[config.mk]
export PLATFORM = asap7
export DESIGN_NAME = aes_dom_sequencer
export DESIGN_NICKNAME = d
export VERILOG_FILES = /design/src/rtl/aes_dom_sequencer.sv
export SDC_FILE = /design/constraint.sdc
export NUM_CORES = 1
export LEC_CHECK = 0
export BUFFER_PORTS_ARGS = -buffer_cell BUFx2_ASAP7_75t_R
export CORE_ASPECT_RATIO = 0.9
export CORE_MARGIN = 2
export CORE_UTILIZATION = 56
export CORNER = TC
export DETAILED_ROUTE_END_ITERATION = 10
export PLACE_DENSITY = 0.82
export SYNTH_ARGS = -nofsm -noshare
export SYNTH_HDL_FRONTEND = slang
export SYNTH_SLANG_ARGS = --single-unit
[constraint.sdc]
# times in ps, capacitances in fF
create_clock -name ClkxCI -period 495 [get_ports ClkxCI]
set_clock_uncertainty 10 [all_clocks]
set_input_delay 148.5 -clock ClkxCI [delete_from_list [all_inputs] [get_ports ClkxCI]]
set_output_delay 148.5 -clock ClkxCI [all_outputs]
set_load 1 [all_outputs]
[src/rtl/aes_dom_sequencer.sv]
// Host-side sequencer for the byte-serial masked DOM AES core: shares plaintext/key
// bytes into the core, then recombines the 16 shared ciphertext bytes it returns.
module aes_dom_sequencer #(
    parameter int N_share = 1,
    parameter int TIMEOUT = 1023
) (
    input  logic                     ClkxCI,
    input  logic                     RstxBI,
    input  logic [127:0]             PlainxDI,
    input  logic [127:0]             KeyxDI,
    input  logic                     InValidxSI,
    output logic                     InReadyxSO,
    input  logic [16*N_share-1:0]    MaskxDI,
    output logic [127:0]             CipherxDO,
    output logic                     OutValidxSO,
    input  logic                     OutReadyxSI,
    output logic [8*(N_share+1)-1:0] AesPTxDO,
    output logic [8*(N_share+1)-1:0] AesKxDO,
    output logic                     AesStartxSO,
    input  logic                     AesDonexSI,
    input  logic [8*(N_share+1)-1:0] AesCxDI,
    output logic                     ErrorxSO
);

    localparam int SHARES = N_share + 1;
    localparam int TW = $clog2(TIMEOUT + 1);
    localparam logic [TW-1:0] TIMEOUT_LAST = TW'(TIMEOUT - 1);

    typedef enum logic [2:0] {IDLE, LOAD, WAIT, COLLECT, OUT} state_t;

    state_t         state, stateNext;
    logic [127:0]   ptReg, keyReg, cipherReg;
    logic [3:0]     cnt;
    logic [TW-1:0]  timer;
    logic           errorReg;
    logic           accept, capture, errSet, abort;
    logic [7:0]     ptByte, keyByte, ptShare0, keyShare0, unmasked;

    always_ff @(posedge ClkxCI or negedge RstxBI) begin
        if (!RstxBI) begin
            state     <= IDLE;
            ptReg     <= '0;
            keyReg    <= '0;
            cipherReg <= '0;
            cnt       <= '0;
            timer     <= '0;
            errorReg  <= 1'b0;
        end else begin
            state <= stateNext;
            if (accept) begin
                ptReg  <= PlainxDI;
                keyReg <= KeyxDI;
            end
            if (state == LOAD || capture) begin
                cnt <= cnt + 4'd1;
            end else begin
                cnt <= '0;
            end
            if (state == WAIT) begin
                timer <= timer + TW'(1);
            end else begin
                timer <= '0;
            end
            // Byte index counts from the MSB end, so ~cnt selects byte cnt.
            if (capture) begin
                cipherReg[{~cnt, 3'b000} +: 8] <= unmasked;
            end else if (abort) begin
                cipherReg <= '0;
            end
            if (errSet) begin
                errorReg <= 1'b1;
            end else if (accept) begin
                errorReg <= 1'b0;
            end
        end
    end

    always_comb begin
        stateNext = state;
        accept    = 1'b0;
        capture   = 1'b0;
        errSet    = 1'b0;
        abort     = 1'b0;
        case (state)
            IDLE: begin
                if (InValidxSI) begin
                    accept    = 1'b1;
                    stateNext = LOAD;
                end
                if (AesDonexSI) errSet = 1'b1;
            end
            LOAD: begin
                if (cnt == 4'd15) stateNext = WAIT;
                if (AesDonexSI) errSet = 1'b1;
            end
            WAIT: begin
                if (AesDonexSI) begin
                    capture   = 1'b1;
                    stateNext = COLLECT;
                end else if (timer == TIMEOUT_LAST) begin
                    errSet    = 1'b1;
                    stateNext = IDLE;
                end
            end
            COLLECT: begin
                if (AesDonexSI) begin
                    capture = 1'b1;
                    if (cnt == 4'd15) stateNext = OUT;
                end else begin
                    errSet    = 1'b1;
                    abort     = 1'b1;
                    stateNext = IDLE;
                end
            end
            OUT: begin
                if (OutReadyxSI) stateNext = IDLE;
                if (AesDonexSI) errSet = 1'b1;
            end
            default: stateNext = IDLE;
        endcase
    end

    // Share 0 absorbs every mask slice so the XOR of all shares is the raw byte.
    always_comb begin
        ptByte    = ptReg[{~cnt, 3'b000} +: 8];
        keyByte   = keyReg[{~cnt, 3'b000} +: 8];
        ptShare0  = ptByte;
        keyShare0 = keyByte;
        AesPTxDO  = '0;
        AesKxDO   = '0;
        if (state == LOAD) begin
            for (int i = 1; i < SHARES; i++) begin
                ptShare0         = ptShare0 ^ MaskxDI[8*(i-1) +: 8];
                keyShare0        = keyShare0 ^ MaskxDI[8*N_share + 8*(i-1) +: 8];
                AesPTxDO[8*i +: 8] = MaskxDI[8*(i-1) +: 8];
                AesKxDO[8*i +: 8]  = MaskxDI[8*N_share + 8*(i-1) +: 8];
            end
            AesPTxDO[7:0] = ptShare0;
            AesKxDO[7:0]  = keyShare0;
        end
    end

    always_comb begin
        unmasked = '0;
        for (int i = 0; i < SHARES; i++) begin
            unmasked = unmasked ^ AesCxDI[8*i +: 8];
        end
    end

    assign InReadyxSO  = (state == IDLE);
    assign OutValidxSO = (state == OUT);
    assign AesStartxSO = (state == LOAD) && (cnt == 4'd0);
    assign CipherxDO   = cipherReg;
    assign ErrorxSO    = errorReg;

endmodule

# [Word-level counts from Yosys, hierarchy flattened]
# Index checks and enable logic that the tools add are counted.
[word_totals] latchBits=0 elab_cells=64 mem_count=0 romBits=0 input_bits=293 reg_bits=402 out_inout_bits=164 ram_bits=0
[op_classes] bitwise=4 multipliers=0 n_mux=26 addsub=3 div=0 shift=4 n_reduce_logical=9 n_eq_ne=11 n_lt_le_gt_ge=0
[ops] operator="2-to-1 mux 128 bit" count=2
[ops] operator="variable part select 128 x 8 -> 8 bit" count=2
[ops] operator="bitwise mux 128 bit" count=1
[ops] operator="variable shift 8 x 9 -> 128 bit (first input constant)" count=1
[ops] operator="variable part select 8 x 9 -> 128 bit" count=1
[ops] operator="2-to-1 mux 16 bit" count=2
[ops] operator="XOR 8 bit" count=3
[ops] operator="2-to-1 mux 3 bit" count=7
[ops] operator="case mux 3 bit (5 select lines)" count=1
[ops] operator="adder 10 x 1 -> 10 bit (second input constant)" count=1
[ops] operator="== test 10 bit (second input constant)" count=1
[ops] operator="2-to-1 mux 1 bit" count=10
[ops] operator="2-to-1 mux 10 bit" count=1
[ops] operator="negation 7 -> 9 bit" count=1
[ops] operator="== test 3 x 2 -> 1 bit (second input constant)" count=2
[ops] operator="AND reduction 5 bit" count=1
[ops] operator="adder 4 x 1 -> 4 bit (second input constant)" count=1
[ops] operator="== test 4 bit (second input constant)" count=1
[ops] operator="logical NOT 4 bit" count=1
[ops] operator="2-to-1 mux 4 bit" count=1
[ops] operator="inequality test 2 bit (second input constant)" count=2
[ops] operator="NOT 4 bit" count=1
[ops] operator="nonzero test 2 bit" count=2
[ops] operator="== test 3 x 1 -> 1 bit (second input constant)" count=1
[ops] operator="other kinds (10)" count=10

# [Depth between registers and ports, before layout]
# Gate-level depths: netlist of the first run.
[logic_depth] word_depth=5 mapped_depth=8 depth_no_buf=5

# [Least setup slack after synthesis of the first run]
# OpenSTA, ideal clock, no wires.
[synth_timing] kind="flip-flop to output port" from="register cnt[2]" to="output AesPTxDO[7]" path_buffers=2 stages_incl_launch_ff=8 required_ps=336.5 setup_slack_ps=69.4 arrival_time_ps=267.1 path_cell_list="DFFASRHQNx1 -> INVx2 -> BUFx3 -> BUFx2 -> OA211x2 -> OA33x2 -> NAND3x1 -> AND3x2"
[synth_via] elab_chain_len=4
[synth_lines] item="start: declaration" line="33" source="logic [3:0] cnt;"
[synth_lines] item="start signal: assignment" line="55" source="cnt <= cnt + 4'd1;"
[synth_lines] item="NOT 4 bit" line="125" source="ptByte = ptReg[{~cnt, 3'b000} +: 8];"
[synth_lines] item="variable part select 128 x 8 -> 8 bit" line="125"
[synth_lines] item="XOR 8 bit" line="133" source="ptShare0 = ptShare0 ^ MaskxDI[8*(i-1) +: 8];"
[synth_lines] item="2-to-1 mux 16 bit" line="131" source="if (state == LOAD) begin"
[synth_lines] item="end: declaration" line="17" source="output logic [8*(N_share+1)-1:0] AesPTxDO,"
# No other way between the ends.

# [Final worst setup path of the first run]
[layout_timing] from="register cnt[2]" to="output AesKxDO[5]"
[layout_via] elab_chain_len=4
[layout_lines] item="NOT 4 bit" line="126" source="keyByte = keyReg[{~cnt, 3'b000} +: 8];"
[layout_lines] item="variable part select 128 x 8 -> 8 bit" line="126"
[layout_lines] item="XOR 8 bit" line="134" source="keyShare0 = keyShare0 ^ MaskxDI[8*N_share + 8*(i-1) +: 8];"
[layout_lines] item="2-to-1 mux 16 bit" line="131"
[layout_lines] item="end: declaration" line="18" source="output logic [8*(N_share+1)-1:0] AesKxDO,"
# No other way between the ends.

==> impl_metrics.ini, run 1 <==
[outcome]
status = finished, violations left
violations = negative setup slack

[sta]
worst_slack_ps = -67.0
tightest_slew_ps = 263
final-max-slew-violation-count = 0
fin_crit_ps = 562
finalHoldViolCount = 0
maxSlewHeadroom = 0.177
rsz0062_at_grt = yes
fmax_mhz = 1780
setup_viol = 16
fin_crit_sh = 1.14

[route]
drtIter0Drc = 845
wl_m2_mm = 2.52
routedWlPerCell_um = 2.78
route.m4.wl_mm = 1.40
detail_route.vias_per_cell = 7.59
wl_mm = 8.17
wl_m3_mm = 3.74
drtAntennaViolNets = 0
drt_first_pass_iters = 5
vias = 22400
drc = 0

[grt]
track_usage = 0.130
grt_overflow = 0
grt_max_degree = 148
grt_pass1_vias = 19600
grt_pass1_wl_mm = 12.0

[placement]
place_ws_ps = 15.5
portBuffers = 456
dp_hpwl_mm = 6.18
gp_congestion = 0.630

[pwr]
p_int_mw = 2.74
power.share.sequential = 0.383
combPwrFrac = 0.458
clkPwrFrac = 0.159
swShare = 0.378
leakagePower_nw = 249
p_switching_mw = 1.67
ir_drop_v = 0.00627
p_per_area_nw_per_um2 = 12300

[clocking]
cts.clk_slew.worst_paths_ps = 22
tritoncts = built
clock-sinks = 402
cts_root_buffer = BUFx8
cts_buffers = 22
cts_max_path_buffers = 3
htree_levels = 1
clk_latency_ps = 94

[floorplanning]
die-width_um = 28.1
coreArea_um2 = 513
die_h_um = 25.7
die_area_um2 = 721
ios = 457
rows = 79
start_util = 0.571

[synth]
synthMostInstantiatedCell = DFFASRHQNx1
synth_area_leaders = DFFASRHQNx1, AO21x1, NOR2x1, OA211x2, OAI22x1
synth_seq_area_share = 0.521
synth_top_area_frac = 0.521
avgSynthCellArea_um2 = 0.150
synthesis.area_um2 = 293
netlist_instances = 1945
synth_ff_type = DFFASRHQNx1
synth-seq-cells = 402
synth_common_cells = DFFASRHQNx1, AO21x1, INVx1, NOR2x1, NAND2x1
synth.distinct_cells = 35
yosys_warnings = 1
async_reset_ff_frac = 1.00
yosys.area.top_type = DFFASRHQNx1

[flow_run]
max_cap_violations = 0

[setup_path]
critPathCaptureType = output port
worstSetupPathType = reg2out
critPathLaunchType = register
crit_start = cnt[2]
r2r-start = state[1]
required_ps = 337
worst_ep_arrival_time_ps = 403
cp_max_fo = 69

[final_layout]
seq_area_um2 = 152
finish.net_count = 3063
antenna_cells = 0
finish.utilization = 0.699
multiInputGateArea_um2 = 118
fill_cells = 2488
area_growth_pct = 22.5
drive_gt1_frac = 0.296

[worst_hold_path]
hp-start = CipherxDO[80]
hold_class = reg2reg
-- cell type report --
class | count | area share
Clock buffer | 28 | 0.0217
Clock inverter | 12 | 0.00521
Inverter | 275 | 0.0337
Multi-Input combinational cell | 1149 | 0.329
Sequential cell | 402 | 0.425
Tap cell | 158 | 0.0129
Tie cell | 402 | 0.0491
Timing Repair Buffer | 518 | 0.123
-- worst paths after layout --
path	cells after the start	slack, ps	end
setup / recovery	6	-67	AesKxDO[5]
hold / removal	1	46	CipherxDO[80]
setup reg to reg	5	105	ptReg[98]
hold reg to reg	1	46	CipherxDO[80]
max in group asynchronous	2	287	ptReg[80]
min in group asynchronous	1	51	keyReg[12]
-- registers in the layout (all words and copies together) (netlist names) --
name and count:
CipherxDO 128, keyReg 128, ptReg 128, timer 10, cnt 4, state 3, ErrorxSO 1
-- critical path, stage by stage (launching register included) --
cell	delay, ps
DFFASRHQNx1	70
BUFx10	40
OA211x2	59
OA33x2	48
NAND3x1	21
AND3x2	31
BUFx3	19
-- cells by family after synthesis --
family	synth area share
simple gates	0.181
other cells	0.000150
buf+inv	0.0767
compound gates	0.215
xor+xnor	0.00603
flops	0.521
-- power groups by stage --
stage	sequential, mW	combinational [mW]	clock (mW)
finish	1.69	2.02	0.700
global route	1.71	2.10	0.725
CTS	1.69	2.00	0.698
detailed placement	1.71	1.89	0
global placement	1.71	1.86	0
floorplan	1.65	1.61	0
-- placed cells by master (no fill, tap or decap), drive strengths merged, types with 38 or more instances in the layout --
| cell type | Yosys | layout |
|---|---|---|
| AO21 | 277 | 277 |
| DFFASRHQN | 402 | 402 |
| NAND2 | 175 | 175 |
| BUF | 118 | 546 |
| OA211 | 129 | 129 |
| OAI22 | 96 | 96 |
| NOR2 | 259 | 259 |
| OR3 | 38 | 38 |
| INV | 275 | 284 |
| TIEHI | 1 | 402 |
-- timing repair --
item,in CTS,in global routing
setup buffers,11,0
hold buffers,0,0
pin swaps,43,21
resized for setup,66,9
gates cloned,14,1
endpoints found under the setup margin,33,33
-- metal layers --
layer,track usage,vias up,share of wire
M4,0.0563,355,0.17
M5,0.0471,2,0.063
M6,0,0,0.00012
M7,0,-,0
M2,0.295,12100,0.31
M3,0.246,2238,0.46
M1,-,7711,-
-- through the flow --
stage | instance area [um^2] | power, mW | instances | TNS (ps) | hold slack [ps]
finish | 358 | 4.41 | 2944 | -986 | 46.5
global route | 358 | 4.53 | 2944 | -1139 | 47.7
CTS | 358 | 4.39 | 2943 | -937 | 46.8
detailed placement | 343 | 3.60 | 2878 | 0 | 47.3
global placement | 343 | 3.57 | 2878 | 0 | 47.2
floorplan | 310 | 3.26 | 2346 | 0 | 45.4
Note: power is estimated with default switching activity, not from simulation.
==> run 2: changes to the inputs <==
Settings changed: PLACE_DENSITY 0.82 to unset, PLACE_DENSITY_LB_ADDON set to 0.3, RECOVER_POWER set to 100, REMOVE_ABC_BUFFERS set to 1.
==> run 2 against run 1 <==
  * The flow still finishes with violations (negative setup slack)
  * Largest cell class unchanged
  * Worst setup slack better by 10 ps
  * Clock-buffer cell count is 4 higher
  * Fmax rose by 1.9%
  * First-iteration DRC count is 5.1% higher
  * Sequential cell count is the same
  * Final cell count rose by 0.37%
  * Routed wire length decreased by 4.6%
  * Critical path type unchanged
  * Cell area is 0.19% higher
  * Largest power group unchanged
  * Non-clock buffer count is 11 higher
  * Combinational power is essentially flat
  * Sequential share of layout area down 0.081 points
  * Critical path depth up 3
==> impl_metrics.ini, run 2 (synthesis gave the netlist of run 1 again) <==
[sta]
maxSlewHeadroom = 0.0386
finalHoldViolCount = 0
rsz0062_at_grt = yes
worst_slack_ps = -56.5
setup_viol = 16
whs_ps = 47.1
final-max-slew-violation-count = 0
fin_crit_ps = 552
tightest_slew_ps = 308
fin_crit_sh = 1.11
fmax_mhz = 1810

[clocking]
htree_levels = 1
cts.clk_slew.worst_paths_ps = 17
hold_buffers = 0
clock-sinks = 402
tritoncts = built
cts_root_buffer = BUFx8
clk_latency_ps = 95
cts_buffers = 23
cts_max_path_buffers = 3

[grt]
grt_use_m4 = 0.0523
use_m3 = 0.226
grt_pass1_wl_mm = 11.2
track_usage = 0.119
grt_pass1_vias = 19200
grt_max_degree = 111
busiest_layer = M2
use_m2 = 0.273
grt_overflow = 0

[flow_run]
max_cap_violations = 0

[setup_path]
cp_max_fo = 8
crit_chain = BUFx6f, BUFx12f, BUFx12f, NAND2x2, OA211x2, OA33x2, NAND3x1, AND3x2, BUFx3
crit_family = buffers and inverters
critPathSlowestCell = DFFASRHQNx1
worstSetupPathType = reg2out
slowest_delay_ps = 59
worst_ep_arrival_time_ps = 393
critPathLaunchType = register
required_ps = 337
critPathCaptureType = output port
crit_path_frequent_cell = BUFx12f
critPathBufInv = 4

[route]
drtAntennaViolNets = 0
vias = 21700
drt_first_pass_iters = 6
detail_route.vias_per_cell = 7.35
drc = 0
drtIter0Drc = 888
routedWlPerCell_um = 2.64
wl_mm = 7.80

[outcome]
status = finished, violations left
violations = negative setup slack

[placement]
placed_area_um2 = 343
dp.cells = 2883
portBuffers = 456
gp_congestion = 0.577
dp_hpwl_mm = 5.55

[floorplanning]
die_h_um = 25.7
start_util = 0.571
die-width_um = 28.1
die_area_um2 = 721
rows = 79
coreArea_um2 = 513
ios = 457

[final_layout]
finish.net_count = 3075
antenna_cells = 0
drive_gt1_frac = 0.299
seq_area_um2 = 152
area_growth_pct = 22.7
layout_common_cells = BUFx2, DFFASRHQNx1, TIEHIx1, AO21x1, INVx1
fill_cells = 2554
layout.cells.non_filler = 2955
multiInputGateArea_um2 = 118
finish.utilization = 0.701
layout_commonest_cell = BUFx2
stdcell_area_um2 = 359

[pwr]
ir_drop_v = 0.00469
leakagePower_nw = 252
p_per_area_nw_per_um2 = 12300

[worst_hold_path]
hold_class = reg2reg
run 2: cell count changes in the layout (fill, tap and decap cells not counted), moves of 4 or more:
cell    change
BUFx10      +7
BUFx2      +13
BUFx4       -4
BUFx6f      -5
INVx3       +5
INVx6       -4
run 2: area by class of cell:
class | count | area share
timing repair buffer | 529 | 0.126
sequential | 402 | 0.424
multi-input combinational | 1149 | 0.329
tie | 402 | 0.0490
tap | 158 | 0.0128
clock buffer | 32 | 0.0236
inverter | 275 | 0.0337
clock inverter | 8 | 0.00179
run 2: path summary, 6_finish.rpt:
| kind | from | endpoint | slack, ps | depth (start not counted) |
|---|---|---|---|---|
| setup / recovery | cnt[1] | AesKxDO[1] | -57 | 9 |
| min in group asynchronous | RstxBI | CipherxDO[120] | 103 | 1 |
| max in group asynchronous | RstxBI | ptReg[67] | 122 | 2 |
| hold reg to reg | CipherxDO[89] | CipherxDO[89] | 47 | 1 |
| hold / removal | CipherxDO[89] | CipherxDO[89] | 47 | 1 |
| setup reg to reg | state[2] | ptReg[9] | 137 | 7 |
run 2: power breakdown:
| part | leakage (nW) | internal (mW) | switching (mW) |
|---|---|---|---|
| clock | 13.9 | 0.366 | 0.334 |
| sequential | 65.0 | 1.37 | 0.306 |
| combinational | 174 | 1.05 | 0.985 |
run 2: metrics by stage:
stage / worst slack (ps) / power, mW / setup TNS, ps
global route: -68.0 / 4.55 / -1039
floorplan: -1543 / 3.42 / -500870
global placement: 27.0 / 3.54 / 0
detailed placement: 23.7 / 3.57 / 0
finish: -56.5 / 4.41 / -850
CTS: -60.9 / 4.30 / -914
run 2: what timing repair did:
item                                    4_1_cts  5_1_grt
endpoints found under the setup margin       33       27
gates cloned                                  1       21
gates resized for setup                      35       70
setup buffers                                 7        4
pin swaps                                     0       40
run 2: per-layer routing:
metal,wire length [um],up-vias
M2,2460,11700
M3,3590,1943
M1,-,7734
M6,2,0
M5,426,4
M4,1320,307
M7,0,-
